[src/rtl/fifo_pkg.sv]
// Shared FIFO defaults, pointer wrap helper and error encodings.
// Pure declarations; no latency or backpressure of its own.
package fifo_pkg;

  localparam int DEF_BITNUMBER = 6;
  localparam int DEF_LENGTH    = 4;

  typedef enum logic [1:0] {
    ERR_NONE      = 2'b00,
    ERR_OVERFLOW  = 2'b01,
    ERR_UNDERFLOW = 2'b10
  } fifo_err_e;

  // Explicit compare so depths that are not a power of two wrap correctly.
  function automatic int ptr_next(input int ptr, input int len);
    return (ptr == len - 1) ? 0 : ptr + 1;
  endfunction

endpackage

[src/rtl/fifo_buffer_if.sv]
// Producer/consumer side of the FIFO: requests, write data, thresholds and status.
// Zero latency wiring; backpressure is visible to the producer as Fifo_full.
interface fifo_buffer_if #(
  parameter int BITNUMBER = fifo_pkg::DEF_BITNUMBER,
  parameter int LENGTH    = fifo_pkg::DEF_LENGTH
);
  localparam int CNTW = $clog2(LENGTH + 1);

  logic                 Fifo_wr;
  logic                 Fifo_rd;
  logic [BITNUMBER-1:0] data_in;
  logic [CNTW-1:0]      almost_full_th;
  logic [CNTW-1:0]      almost_empty_th;
  logic [BITNUMBER-1:0] data_out;
  logic                 valid_out;
  logic                 Fifo_full;
  logic                 Fifo_empty;
  logic                 almost_full;
  logic                 almost_empty;
  logic                 fifo_error;
  logic [CNTW-1:0]      count;

  modport master (
    output Fifo_wr, Fifo_rd, data_in, almost_full_th, almost_empty_th,
    input  data_out, valid_out, Fifo_full, Fifo_empty, almost_full,
           almost_empty, fifo_error, count
  );

  modport slave (
    input  Fifo_wr, Fifo_rd, data_in, almost_full_th, almost_empty_th,
    output data_out, valid_out, Fifo_full, Fifo_empty, almost_full,
           almost_empty, fifo_error, count
  );

endinterface

[src/rtl/fifo_ram.sv]
// LENGTH x BITNUMBER register array, synchronous write, registered read (1 cycle).
// No backpressure; the read register holds its value when re is low.
module fifo_ram
  import fifo_pkg::*;
#(
  parameter int BITNUMBER = DEF_BITNUMBER,
  parameter int LENGTH    = DEF_LENGTH
) (
  input  logic                         clk,
  input  logic                         reset,
  input  logic                         we,
  input  logic [$clog2(LENGTH)-1:0]    waddr,
  input  logic [BITNUMBER-1:0]         wdata,
  input  logic                         re,
  input  logic [$clog2(LENGTH)-1:0]    raddr,
  output logic [BITNUMBER-1:0]         rdata
);

  logic [BITNUMBER-1:0] mem [LENGTH];

  always_ff @(posedge clk) begin
    if (we) mem[waddr] <= wdata;
  end

  // Read register is reset so data_out comes up as zero; the array is not.
  always_ff @(posedge clk or negedge reset) begin
    if (!reset)  rdata <= '0;
    else if (re) rdata <= mem[raddr];
  end

endmodule

[src/rtl/fifo_buffer.sv]
// Synchronous FIFO with count-decoded status flags and sticky overflow/underflow error.
// Read data one cycle after an accepted read; writes to a full FIFO are dropped unless paired with a read.
module fifo_buffer
  import fifo_pkg::*;
#(
  parameter int BITNUMBER = DEF_BITNUMBER,
  parameter int LENGTH    = DEF_LENGTH
) (
  input  logic         clk,
  input  logic         reset,
  fifo_buffer_if.slave bus
);

  localparam int PTRW = $clog2(LENGTH);
  localparam int CNTW = $clog2(LENGTH + 1);

  logic [PTRW-1:0] wr_ptr;
  logic [PTRW-1:0] rd_ptr;
  logic [CNTW-1:0] count_q;
  logic            valid_q;
  logic            error_q;
  logic            full;
  logic            empty;
  logic            wr_ok;
  logic            rd_ok;
  logic            overflow;
  logic            underflow;

  assign full      = (count_q == CNTW'(LENGTH));
  assign empty     = (count_q == '0);
  assign wr_ok     = bus.Fifo_wr && (!full || bus.Fifo_rd);
  assign rd_ok     = bus.Fifo_rd && !empty;
  assign overflow  = bus.Fifo_wr && full && !bus.Fifo_rd;
  assign underflow = bus.Fifo_rd && empty;

  fifo_ram #(
    .BITNUMBER (BITNUMBER),
    .LENGTH    (LENGTH)
  ) u_ram (
    .clk   (clk),
    .reset (reset),
    .we    (wr_ok),
    .waddr (wr_ptr),
    .wdata (bus.data_in),
    .re    (rd_ok),
    .raddr (rd_ptr),
    .rdata (bus.data_out)
  );

  always_ff @(posedge clk or negedge reset) begin
    if (!reset) begin
      wr_ptr  <= '0;
      rd_ptr  <= '0;
      count_q <= '0;
      valid_q <= 1'b0;
      error_q <= 1'b0;
    end else begin
      if (wr_ok) wr_ptr <= PTRW'(ptr_next(int'(wr_ptr), LENGTH));
      if (rd_ok) rd_ptr <= PTRW'(ptr_next(int'(rd_ptr), LENGTH));
      case ({wr_ok, rd_ok})
        2'b10:   count_q <= count_q + CNTW'(1);
        2'b01:   count_q <= count_q - CNTW'(1);
        default: count_q <= count_q;
      endcase
      valid_q <= rd_ok;
      if (overflow || underflow) error_q <= 1'b1;
    end
  end

  // Flags are pure decodes of count so they move on the same edge as the data.
  assign bus.valid_out    = valid_q;
  assign bus.fifo_error   = error_q;
  assign bus.count        = count_q;
  assign bus.Fifo_full    = full;
  assign bus.Fifo_empty   = empty;
  assign bus.almost_full  = (count_q >= bus.almost_full_th);
  assign bus.almost_empty = (count_q <= bus.almost_empty_th);

endmodule

[src/flat_wrapper.sv]
// flat-port wrapper written by rule: the top's interface ports become plain ports
module fifo_buffer_flat import fifo_pkg::*;
#(
  parameter int BITNUMBER = DEF_BITNUMBER,
  parameter int LENGTH    = DEF_LENGTH
)
  (clk, reset, bus_Fifo_wr, bus_Fifo_rd, bus_data_in, bus_almost_full_th, bus_almost_empty_th, bus_data_out, bus_valid_out, bus_Fifo_full, bus_Fifo_empty, bus_almost_full, bus_almost_empty, bus_fifo_error, bus_count);
  fifo_buffer_if #(.BITNUMBER(BITNUMBER), .LENGTH(LENGTH)) bus_i ();
  input  logic clk;
  input  logic reset;
  input wire logic [$bits(bus_i.Fifo_wr)-1:0] bus_Fifo_wr;
  input wire logic [$bits(bus_i.Fifo_rd)-1:0] bus_Fifo_rd;
  input wire logic [$bits(bus_i.data_in)-1:0] bus_data_in;
  input wire logic [$bits(bus_i.almost_full_th)-1:0] bus_almost_full_th;
  input wire logic [$bits(bus_i.almost_empty_th)-1:0] bus_almost_empty_th;
  output wire logic [$bits(bus_i.data_out)-1:0] bus_data_out;
  output wire logic [$bits(bus_i.valid_out)-1:0] bus_valid_out;
  output wire logic [$bits(bus_i.Fifo_full)-1:0] bus_Fifo_full;
  output wire logic [$bits(bus_i.Fifo_empty)-1:0] bus_Fifo_empty;
  output wire logic [$bits(bus_i.almost_full)-1:0] bus_almost_full;
  output wire logic [$bits(bus_i.almost_empty)-1:0] bus_almost_empty;
  output wire logic [$bits(bus_i.fifo_error)-1:0] bus_fifo_error;
  output wire logic [$bits(bus_i.count)-1:0] bus_count;
  assign bus_i.Fifo_wr = bus_Fifo_wr;
  assign bus_i.Fifo_rd = bus_Fifo_rd;
  assign bus_i.data_in = bus_data_in;
  assign bus_i.almost_full_th = bus_almost_full_th;
  assign bus_i.almost_empty_th = bus_almost_empty_th;
  assign bus_data_out = bus_i.data_out;
  assign bus_valid_out = bus_i.valid_out;
  assign bus_Fifo_full = bus_i.Fifo_full;
  assign bus_Fifo_empty = bus_i.Fifo_empty;
  assign bus_almost_full = bus_i.almost_full;
  assign bus_almost_empty = bus_i.almost_empty;
  assign bus_fifo_error = bus_i.fifo_error;
  assign bus_count = bus_i.count;
  fifo_buffer #(.BITNUMBER(BITNUMBER), .LENGTH(LENGTH)) u_core (.clk(clk), .reset(reset), .bus(bus_i));
endmodule
[config.mk]
export PLATFORM = ihp-sg13g2
export DESIGN_NAME = fifo_buffer_flat
export DESIGN_NICKNAME = d
export VERILOG_FILES = /design/src/rtl/fifo_pkg.sv /design/src/rtl/fifo_buffer_if.sv /design/src/rtl/fifo_ram.sv /design/src/rtl/fifo_buffer.sv /design/src/flat_wrapper.sv
export SDC_FILE = /design/constraint.sdc
export NUM_CORES = 1
export LEC_CHECK = 0
export BUFFER_PORTS_ARGS = -buffer_cell sg13g2_buf_2
export CAP_MARGIN = 20
export CORE_AREA = 25 25 133 136
export DETAILED_ROUTE_END_ITERATION = 12
export DIE_AREA = 0 0 158 161
export PLACE_DENSITY_LB_ADDON = 0.05
export RECOVER_POWER = 50
export SLEW_MARGIN = 10
export SYNTH_ARGS = -nofsm -noshare
export SYNTH_HDL_FRONTEND = slang
export SYNTH_SLANG_ARGS = --single-unit
[constraint.sdc]
create_clock -name clk -period 2.22 [get_ports clk]
set_input_delay 0.111 -clock clk [delete_from_list [all_inputs] [get_ports clk]]
set_output_delay 0.111 -clock clk [all_outputs]
set_load 0.05 [all_outputs]
==> impl_metrics.py, run 1 <==
metrics = {
    "clock_network": {
        "hold_buffers": 0,
        "post-cts-setup-buffers": 0,
        "root_buffer": "buf_4",
        "clk_latency_ns": 0.23,
        "cts-resized-gates": 0,
        "cts_sinks": 39,
        "tritoncts": "built",
        "cts_made_buffers": 9,
        "cts.clk_slew.worst_paths_ns": 0.05,
        "h-tree-depth": 3,
        "cts.path.max_buffers": 2,
    },
    "synthesis": {
        "synthMostInstantiatedCell": "dfrbpq_1",
        "synth_seq_cells": 39,
        "syn-cell-area_mm2": 0.00339,
        "avgSynthCellArea_um2": 23.7,
        "synth.area.top_cells": "dfrbpq_1, mux2_1, mux4_1",
        "syn-instance-count": 143,
        "netlist_top_cells_count": "dfrbpq_1, mux2_1, a21oi_1",
        "synth_xor_area_share_pct": 1.71,
        "yosysUniqueCellTypes": 28,
        "synth_top_cell_area_share_pct": 56.4,
        "synth_compound_area_share_pct": 4.61,
        "synth_ff_type": "dfrbpq_1",
        "synthSimpleGateAreaFrac_pct": 9.49,
        "synth_comb_area_leader": "multiplexers",
        "muxShareOfSynthArea_pct": 22.8,
        "synth_top_area_cell": "dfrbpq_1",
        "yosysSeqAreaShare_pct": 56.4,
        "yosysWarnings": 1,
    },
    "final_layout": {
        "fillCellCount": 742,
        "n_antenna_cell": 0,
        "drive_gt1_share_pct": 15.1,
        "nNetsFinal": 222,
        "area.sequential_mm2": 0.00191,
        "area_delta_synth_final_pct": 13.8,
        "multiInputGateArea_mm2": 0.00129,
    },
    "sta": {
        "tightestPinTransition_ns": 0.400,
        "relSlewSlack_pct": 84.1,
        "rsz0062_at_grt": "false",
        "slew_violations": 0,
        "drv_fanout": 0,
        "finalSetupTns_ns": 0,
        "finalSetupViolCount": 0,
        "period_needed_ns": 1.19,
        "hold_violations": 0,
        "skew_ns": 0.00583,
        "fin_crit_sh_pct": 53.4,
        "fmax_mhz": 844,
    },
    "critical_path": {
        "critical_path_required_ns": 2.33,
        "reg2reg_depth": 7,
        "r2r-end": "u_core.rd_ptr[1]$_DFFE_PN0P_",
        "cp.arrival_ns": 1.29,
        "startpoint_type": "flop",
        "critPathLaunch": "u_core.bus.count[2]$_DFFE_PN0P_",
        "crit_path_end_kind": "flop",
        "r2r-start": "u_core.bus.count[2]$_DFFE_PN0P_",
        "regToRegSetupSlack_ns": 1.03,
        "worst-setup-path-type": "reg -> reg",
        "path_max_fanout": 7,
    },
    "power_and_ir_drop": {
        "p_leak_uw": 0.487,
        "p_total_uw": 2760,
        "p_per_area_mw_per_mm2": 716,
        "vdd_drop_max_mv": 3.09,
    },
    "floorplanning": {
        "die_h_um": 161,
        "coreArea_mm2": 0.0114,
        "rows": 28,
        "taps": 0,
        "ioPinCount": 31,
        "start_util_pct": 29.8,
        "dieArea_mm2": 0.0254,
        "die_w_um": 158,
    },
    "global_routing": {
        "antenna_found_initial": 0,
        "track_usage_pct": 3.69,
        "grt_max_degree": 9,
        "grt_pass1_vias": 1379,
        "grt_pass1_wl_mm": 9.64,
        "gr-total-overflow": 0,
    },
    "status": {
        "status": "finished, final reports clean",
    },
    "drt": {
        "wl_per_cell_um": 31.0,
        "wirelength_mm": 6.35,
        "ant_nets": 0,
        "dr.first_iter.drc_count": 29,
        "drcViolationCount": 0,
        "dr.pass1.iters": 3,
        "via_per_inst": 5.69,
        "vias": 1166,
    },
    "hold_path": {
        "hold_path_class": "in -> reg",
        "min_to": "u_core.u_ram.mem[1][0]$_DFFE_PP_",
        "holdCritStartpoint": "bus_data_in[0]",
        "hold_depth": 2,
    },
    "placement": {
        "hpwl_mm": 4.83,
        "gp_congestion": 0.503,
        "port_buffers": 30,
    },
    "run": {
        "cap_violations": 0,
    },
}
-- per-stage QoR --
stage               utilization [%]  cell area (um2)  worst slack (ns)  cells  hold WS [ns]
detailed placement             33.0             3760              1.07    195         0.273
floorplan                         -             3550             0.984    166         0.208
finish                         33.8             3850              1.03    205        0.0974
global route                   33.8             3850             0.928    205        0.0697
CTS                            34.2             3890              1.04    205        0.0809
global placement               33.0             3760              1.12    195         0.279
-- flip-flops by register name, summed over array words and instances (netlist names) --
name	flops
u_core.u_ram.mem	24
u_core.u_ram.rdata	6
u_core.bus.count	3
u_core.rd_ptr	2
u_core.wr_ptr	2
u_core.bus.fifo_error	1
u_core.bus.valid_out	1
-- critical path, cell delays in order (launching register included) --
cell and delay [ns]:
dfrbpq_1 0.25, buf_1 0.15, nor3_1 0.06, nand2b_1 0.12
inv_1 0.08, buf_1 0.19, nand2_1 0.10, xnor2_1 0.11
-- cells in the final DEF (no fill, tap or decap), types with 4 or more instances in the layout --
master	Yosys	final
a21oi_1	8	8
buf_1	3	18
buf_2	1	19
buf_4	3	9
dfrbpq_1	39	39
inv_1	6	8
mux2_1	30	30
mux4_1	6	6
nand2_1	4	6
nand2b_1	6	6
nor2b_1	4	4
nor3_1	3	4
o21ai_1	4	4
tiehi	1	24
-- final cells by class --
cell class / instances / area share [%]
sequential: 39 / 49.6
multi-input combinational: 88 / 33.5
timing repair buffer: 37 / 7.87
tie: 24 / 4.52
clock buffer: 9 / 3.39
inverter: 7 / 0.989
clock inverter: 1 / 0.141
-- power breakdown --
group          switching, uW  internal [uW]
clock                    163            150
combinational            405            447
sequential               176           1420
-- layer usage --
layer | routed length (um) | GRT usage [%] | vias up | part of all wire (%)
Metal1 | - | - | 640 | -
Metal2 | 3110 | 8.40 | 526 | 49
Metal3 | 3240 | 6.51 | 0 | 51
Metal4 | 0 | 0 | 0 | 0
Metal5 | 0 | 0 | - | 0
-- how the worst max path moves through the flow --
stage	end	cells past startpoint
final	u_core.rd_ptr[1]$_DFFE_PN0P_	7
after global routing	u_core.u_ram.mem[0][0]$_DFFE_PP_	4
after CTS	u_core.rd_ptr[1]$_DFFE_PN0P_	7
after detailed placement	u_core.rd_ptr[1]$_DFFE_PN0P_	7
after global placement	u_core.rd_ptr[1]$_DFFE_PN0P_	7
after floorplan	u_core.rd_ptr[1]$_DFFE_PN0P_	6
-- logic make-up after synthesis --
group	Yosys count
other	1
buffers and inverters	15
DFF	39
AOI/OAI and AO/OA	16
muxes	36
and+or+nand+nor	32
xor gates and xnor gates	4
(Power assumes the default switching activity.)
==> run 2: changes to the inputs <==
--- a/config.mk
+++ b/config.mk
@@ -5,11 +5,12 @@
 export SDC_FILE = /design/constraint.sdc
 export NUM_CORES = 1
 export LEC_CHECK = 0
+export ABC_AREA = 1
 export BUFFER_PORTS_ARGS = -buffer_cell sg13g2_buf_2
 export CAP_MARGIN = 20
-export CORE_AREA = 25 25 133 136
+export CORE_AREA = 25 25 132 135
 export DETAILED_ROUTE_END_ITERATION = 12
-export DIE_AREA = 0 0 158 161
+export DIE_AREA = 0 0 157 160
 export PLACE_DENSITY_LB_ADDON = 0.05
 export RECOVER_POWER = 50
 export SLEW_MARGIN = 10
==> constraint.sdc (replaced) <==
create_clock -name clk -period 1 [get_ports clk]
set_input_delay 0.05 -clock clk [delete_from_list [all_inputs] [get_ports clk]]
set_output_delay 0.05 -clock clk [all_outputs]
set_load 0.05 [all_outputs]
==> run 2 against run 1 <==
Worst hold slack got worse by 0.037 ns. Sequential power rose by 110%. Via count rose by 26%. Non-clock buffer count rose by 23. Combinational power rose to 2.8 times the previous value. Wire length fell by 0.50%. Global-route usage barely moved. Core utilization rose by 4.7 points. Area after synthesis fell by 1.0%. Synthesized cell count rose by 41%. Critical endpoint is now bus_almost_empty. Highest routed layer is now Metal4.
==> impl_metrics.py, run 2 <==
metrics = {
    "critical_path": {
        "r2r-start": "u_core.bus.count[1]$_DFFE_PN0P_",
        "slowest_delay_ns": 0.20,
        "cp.buffers_inverters": 3,
        "path_max_fanout": 4,
        "critical_path_required_ns": 0.95,
        "r2r-end": "u_core.u_ram.mem[3][2]$_DFFE_PP_",
        "reg2reg_depth": 9,
        "cpMostUsedCell": "a22oi_1",
        "critPathSlowestCell": "dfrbpq_2",
        "crit_path_end_kind": "output pin",
        "regToRegSetupSlack_ns": 0.05,
        "cp_top_family": "buffers and inverters",
        "worst-setup-path-type": "reg -> out",
        "startpoint_type": "flop",
        "cp.arrival_ns": 0.90,
        "crit_chain": "inv_1 > buf_1 > a22oi_1 > a22oi_1 > buf_8",
    },
    "drt": {
        "dr.first_iter.drc_count": 43,
        "wl_per_cell_um": 21.5,
        "wl_metal3_mm": 3.02,
        "drcViolationCount": 0,
        "vias": 1473,
        "via_per_inst": 5.03,
        "metal2Wirelength_mm": 3.29,
        "wirelength_mm": 6.31,
        "dr.pass1.iters": 4,
        "ant_nets": 0,
        "metal4_length_um": 7,
    },
    "final_layout": {
        "drive_gt1_share_pct": 24.6,
        "nNetsFinal": 304,
        "fillCellCount": 749,
        "fin_util_pct": 38.5,
        "layout_commonest_cell": "o21ai_1",
        "final_cell_mix": "o21ai_1, dfrbpq_1, inv_1, buf_2",
        "largest_reg_flops": 24,
        "area_delta_synth_final_pct": 29.6,
        "largest_register": "u_core.u_ram.mem",
        "n_antenna_cell": 0,
    },
    "sta": {
        "slew_violations": 0,
        "relSlewSlack_pct": 91.1,
        "tightestPinTransition_ns": 0.224,
        "finalSetupTns_ns": 0,
        "drv_fanout": 0,
        "fin_crit_sh_pct": 95.3,
        "rsz0062_at_grt": "true",
        "skew_ns": 0.00520,
        "period_needed_ns": 0.953,
        "hold_violations": 0,
        "fmax_mhz": 1050,
        "finalSetupViolCount": 0,
    },
    "floorplanning": {
        "rows": 28,
        "start_util_pct": 29.7,
        "die_h_um": 160,
        "dieArea_mm2": 0.0251,
        "taps": 0,
        "die_w_um": 157,
        "ioPinCount": 31,
        "coreArea_mm2": 0.0113,
    },
    "synthesis": {
        "yosysUniqueCellTypes": 23,
        "yosysWarnings": 1,
        "avgSynthCellArea_um2": 16.7,
        "syn-cell-area_mm2": 0.00335,
        "synthMostInstantiatedCell": "o21ai_1",
        "synth_top_area_cell": "dfrbpq_1",
        "synth_top_cell_area_share_pct": 57.0,
        "syn-instance-count": 201,
        "synth_seq_cells": 39,
        "synth_ff_type": "dfrbpq_1",
        "yosysSeqAreaShare_pct": 57.0,
        "synth.area.top_cells": "dfrbpq_1, o21ai_1, nand2_1",
        "netlist_top_cells_count": "o21ai_1, dfrbpq_1, nand2_1",
    },
    "hold_path": {
        "holdCritStartpoint": "bus_Fifo_rd",
        "hold_depth": 3,
        "hold_path_class": "in -> reg",
        "min_to": "u_core.bus.fifo_error$_DFFE_PN0P_",
    },
    "placement": {
        "port_buffers": 30,
        "gp_congestion": 0.543,
        "hpwl_mm": 4.84,
    },
    "global_routing": {
        "grt_pass1_wl_mm": 9.76,
        "gr-total-overflow": 0,
        "track_usage_pct": 3.66,
        "grt_max_degree": 9,
        "grt_pass1_vias": 1558,
        "antenna_found_initial": 0,
    },
    "clock_network": {
        "cts_made_buffers": 9,
        "h-tree-depth": 3,
        "root_buffer": "buf_4",
        "clk_latency_ns": 0.23,
        "cts.clk_slew.worst_paths_ns": 0.04,
        "cts_sinks": 39,
        "tritoncts": "built",
        "cts.path.max_buffers": 2,
    },
    "power_and_ir_drop": {
        "p_leak_uw": 0.452,
        "p_sw_uw": 2040,
        "p_int_uw": 4520,
        "vdd_drop_max_mv": 9.12,
        "power_frac_clock_pct": 11.7,
        "combPwrFrac_pct": 37.0,
        "seqPwrFrac_pct": 51.2,
        "p_per_area_mw_per_mm2": 1510,
        "p_total_uw": 6560,
        "switching_share_pct": 31.1,
    },
    "status": {
        "status": "finished, final reports clean",
    },
    "run": {
        "cap_violations": 0,
    },
}
==> run 2: cell types whose count changed in the layout (fill, tap and decap cells not counted), sizes merged, moves of 3 or more <==
cell         delta
nor2b           -6
inv            +22
o21ai          +36
a21oi           +4
mux4            -6
nand2b          -4
nor2           +13
mux2           -24
nor3            -3
nand3           +4
buf            +23
nand2          +25
dlygate4sd3     +6
==> run 2: area by class of cell <==
| class | count | area, um2 | area share, % |
|---|---|---|---|
| clock inverter | 1 | 5.44 | 0.125 |
| inverter | 29 | 163 | 3.76 |
| multi-input combinational | 125 | 1230 | 28.3 |
| timing repair buffer | 60 | 682 | 15.7 |
| sequential | 39 | 1920 | 44.1 |
| clock buffer | 15 | 174 | 4.01 |
| tie | 24 | 174 | 4.01 |
==> run 2: kinds of logic after synthesis <==
family,after synthesis,share of synthesized area [%]
XOR/XNOR,6,2.60
buffers and inverters,36,7.63
multiplexers,6,3.25
AO/OA/AOI/OAI,57,15.6
flip-flops,39,57.0
other,1,0.217
AND/OR/NAND/NOR,56,13.6
==> run 2: what timing repair did <==
action,CTS,global route
setup buffers,0,3
pin swaps,1,4
endpoints found under the hold margin,6,0
resized for setup,3,29
setup endpoints to repair,2,23
gates cloned,0,0
hold buffers,6,0
==> run 2: worst max-delay path by stage <==
| stage | to | depth (start not counted) | slack, ns | startpoint |
|---|---|---|---|---|
| finish | bus_almost_empty | 5 | 0.05 | u_core.bus.count[2]$_DFFE_PN0P_ |
| detailed placement | u_core.u_ram.mem[2][3]$_DFFE_PP_ | 7 | 0.04 | u_core.bus.count[0]$_DFFE_PN0P_ |
| global route | bus_almost_empty | 5 | -0.04 | u_core.bus.count[2]$_DFFE_PN0P_ |
| floorplan | u_core.u_ram.mem[3][1]$_DFFE_PP_ | 9 | 0.02 | u_core.bus.count[0]$_DFFE_PN0P_ |
| CTS | bus_almost_full | 5 | 0.007 | u_core.bus.count[0]$_DFFE_PN0P_ |
| global placement | u_core.bus.count[2]$_DFFE_PN0P_ | 7 | 0.02 | u_core.bus.count[0]$_DFFE_PN0P_ |
==> run 2: through the flow <==
stage	setup WS, ns	instance area, um2	std cells	hold slack [ns]
CTS	0.00688	4220	290	0.0483
global placement	0.0243	3920	268	0.224
finish	0.0470	4340	293	0.0600
detailed placement	0.0363	3920	268	0.227
global route	-0.0424	4340	293	0.0557
floorplan	0.0154	3530	224	0.147
==> run 2: layer usage <==
| layer | part of all wire [%] | vias to the layer above | GRT usage [%] |
|---|---|---|---|
| Metal5 | 0 | - | 0 |
| Metal4 | 0.11 | 0 | 0 |
| Metal3 | 48 | 4 | 6.28 |
| Metal2 | 52 | 626 | 8.56 |
| Metal1 | - | 843 | - |
==> run 2: power by group through the flow <==
stage / clock, uW / sequential, uW / combinational (uW)
CTS: 800 / 3360 / 2340
floorplan: 0 / 3660 / 1260
finish: 768 / 3360 / 2430
global placement: 0 / 3380 / 2290
global route: 873 / 3430 / 2710
detailed placement: 0 / 3380 / 2270
==> run 2: worst reg2reg max path: cells and delay by family (launching register included) <==
kind,cells,stage delay [ns]
and+or+nand+nor,6,0.47
AOI/OAI and AO/OA,1,0.04
buffers and inverters,2,0.14
DFF,1,0.19
==> run 3: changes to the inputs <==
--- a/config.mk
+++ b/config.mk
@@ -5,12 +5,11 @@
 export SDC_FILE = /design/constraint.sdc
 export NUM_CORES = 1
 export LEC_CHECK = 0
-export ABC_AREA = 1
 export BUFFER_PORTS_ARGS = -buffer_cell sg13g2_buf_2
 export CAP_MARGIN = 20
-export CORE_AREA = 25 25 132 135
+export CORE_AREA = 25 25 133 136
 export DETAILED_ROUTE_END_ITERATION = 12
-export DIE_AREA = 0 0 157 160
+export DIE_AREA = 0 0 158 161
 export PLACE_DENSITY_LB_ADDON = 0.05
 export RECOVER_POWER = 50
 export SLEW_MARGIN = 10
==> run 3 against run 2 <==
Highest routed layer unchanged. Critical path depth increased by 1. Register-to-register slack improved by 0.02 ns. Clock skew increased by 0.00096 ns. Largest power group unchanged. First-iteration DRC count increased by 77%.
==> impl_metrics.py, run 3 (synthesized netlist as in run 1, its figures left out) <==
metrics = {
    "final_layout": {
        "fillCellCount": 732,
        "largest_reg_flops": 24,
        "instances_no_fill": 223,
        "multiInputGateArea_mm2": 0.00133,
        "nNetsFinal": 234,
        "final_cell_mix": "dfrbpq_1, mux2_1, buf_1, tiehi, buf_2",
        "design_area_mm2": 0.00414,
        "largest_register": "u_core.u_ram.mem",
        "n_antenna_cell": 0,
        "layout_commonest_cell": "dfrbpq_1",
        "drive_gt1_share_pct": 24.7,
        "area_delta_synth_final_pct": 22.3,
        "area.sequential_mm2": 0.00192,
    },
    "sta": {
        "relSlewSlack_pct": 89.0,
        "hold_violations": 0,
        "period_needed_ns": 0.979,
        "tightestPinTransition_ns": 0.277,
        "slew_violations": 0,
        "worst_slack_ns": 0.0206,
        "drv_fanout": 0,
        "finalSetupViolCount": 0,
        "skew_ns": 0.00616,
        "fmax_mhz": 1020,
        "fin_crit_sh_pct": 97.9,
        "rsz0062_at_grt": "true",
    },
    "drt": {
        "wl_metal3_mm": 2.95,
        "wl_per_cell_um": 28.1,
        "dr.first_iter.drc_count": 76,
        "wirelength_mm": 6.27,
        "metal2Wirelength_mm": 3.26,
        "vias": 1225,
        "via_per_inst": 5.49,
        "metal4_length_um": 56,
        "dr.pass1.iters": 4,
        "ant_nets": 0,
        "drcViolationCount": 0,
    },
    "power_and_ir_drop": {
        "vdd_drop_max_mv": 10.7,
        "p_leak_uw": 0.473,
        "p_per_area_mw_per_mm2": 1570,
    },
    "global_routing": {
        "track_usage_pct": 3.67,
        "grt_busiest_layer": "Metal2",
        "gr-total-overflow": 0,
        "use_metal3_pct": 6.52,
        "grt.metal2_usage_pct": 8.31,
        "grt_max_degree": 9,
        "antenna_found_initial": 0,
        "grt_pass1_wl_mm": 9.69,
        "grt_use_metal4_pct": 0,
        "grt_pass1_vias": 1413,
    },
    "hold_path": {
        "hold_depth": 2,
        "holdCritStartpoint": "bus_data_in[5]",
        "hold_path_class": "in -> reg",
        "min_to": "u_core.u_ram.mem[2][5]$_DFFE_PP_",
    },
    "floorplanning": {
        "coreArea_mm2": 0.0114,
        "dieArea_mm2": 0.0254,
        "taps": 0,
        "die_w_um": 158,
        "start_util_pct": 29.8,
        "die_h_um": 161,
        "ioPinCount": 31,
        "rows": 28,
    },
    "status": {
        "status": "finished, final reports clean",
    },
    "clock_network": {
        "cts_made_buffers": 9,
        "hold_buffers": 0,
        "clk_latency_ns": 0.23,
        "root_buffer": "buf_4",
        "cts.path.max_buffers": 2,
        "cts.clk_slew.worst_paths_ns": 0.05,
        "tritoncts": "built",
        "cts_sinks": 39,
        "h-tree-depth": 3,
    },
    "critical_path": {
        "startpoint_type": "flop",
        "cp_top_family": "flip-flops",
        "crit_chain": "buf_8 > nand2b_1 > nand3b_1 > a22oi_1 > a21oi_2 > buf_8",
        "regToRegSetupSlack_ns": 0.07,
        "cp.buffers_inverters": 2,
        "slowest_delay_ns": 0.22,
        "r2r-start": "u_core.bus.count[1]$_DFFE_PN0P_",
        "critPathSlowestCell": "dfrbpq_2",
        "crit_path_end_kind": "output pin",
        "critical_path_required_ns": 0.95,
        "r2r-end": "u_core.rd_ptr[1]$_DFFE_PN0P_",
        "cpMostUsedCell": "buf_8",
        "worst-setup-path-type": "reg -> out",
        "path_max_fanout": 5,
        "cp.arrival_ns": 0.93,
        "reg2reg_depth": 8,
    },
    "placement": {
        "hpwl_mm": 4.63,
        "post-place-ws_ns": 0.0505,
        "placedCellCount": 203,
        "gp_congestion": 0.460,
        "dpl-instance-area_mm2": 0.00386,
        "port_buffers": 30,
    },
    "run": {
        "cap_violations": 0,
    },
}
==> run 3: cell types whose count changed in the layout (fill, tap and decap cells not counted), sizes merged, moves of 5 or more <==
cell	change
dlygate4sd3	-6
nor2b	+6
nand2	-25
inv	-22
nor2	-13
o21ai	-36
mux4	+6
buf	-5
mux2	+24
==> run 3: what timing repair did <==
item | 4_1_cts | 5_1_grt
pin swaps | 1 | 1
setup buffers | 3 | 2
endpoints found under the setup margin | 2 | 10
resized for setup | 8 | 6
==> run 3: metrics by stage <==
stage / util (%) / power (uW) / TNS (ns) / hold slack, ns
3_3_place_gp: 33.9 / 5640 / 0 / 0.270
2_1_floorplan: - / 5100 / -1.38 / 0.147
6_report: 36.4 / 6490 / 0 / 0.0345
4_1_cts: 36.1 / 6540 / 0 / 0.0233
5_1_grt: 36.4 / 6850 / -0.105 / 0.00861
3_5_place_dp: 33.9 / 5640 / 0 / 0.275
==> run 3: area by class of cell <==
class                   count  area share [%]
inverters                   7            1.10
repair buffers             49            12.0
clock buffers              15            4.20
multi-input cells          88            32.1
flip-flops and latches     39            46.3
tie cells                  24            4.20
clock inverters             1           0.131
==> run 3: how the worst max path moves through the flow <==
stage	startpoint	endpoint	cells after the start
6_report	u_core.bus.count[1]$_DFFE_PN0P_	bus_almost_empty	6
5_1_grt	u_core.bus.count[1]$_DFFE_PN0P_	bus_almost_empty	6
4_1_cts	u_core.bus.count[1]$_DFFE_PN0P_	bus_almost_empty	6
3_5_place_dp	u_core.bus.count[2]$_DFFE_PN0P_	u_core.u_ram.mem[1][4]$_DFFE_PP_	4
3_3_place_gp	u_core.bus.count[2]$_DFFE_PN0P_	u_core.u_ram.mem[1][5]$_DFFE_PP_	4
2_1_floorplan	u_core.bus.count[2]$_DFFE_PN0P_	u_core.u_ram.rdata[0]$_DFFE_PN0P_	5
==> run 3: where the power goes <==
group / internal, uW / switching [uW]
combinational: 1210 / 1020
clock: 401 / 393
sequential: 3150 / 310
==> run 3: layer usage <==
metal	share of wire [%]	vias up
Metal2	52	546
Metal1	-	671
Metal5	0	-
Metal3	47	8
Metal4	0.89	0
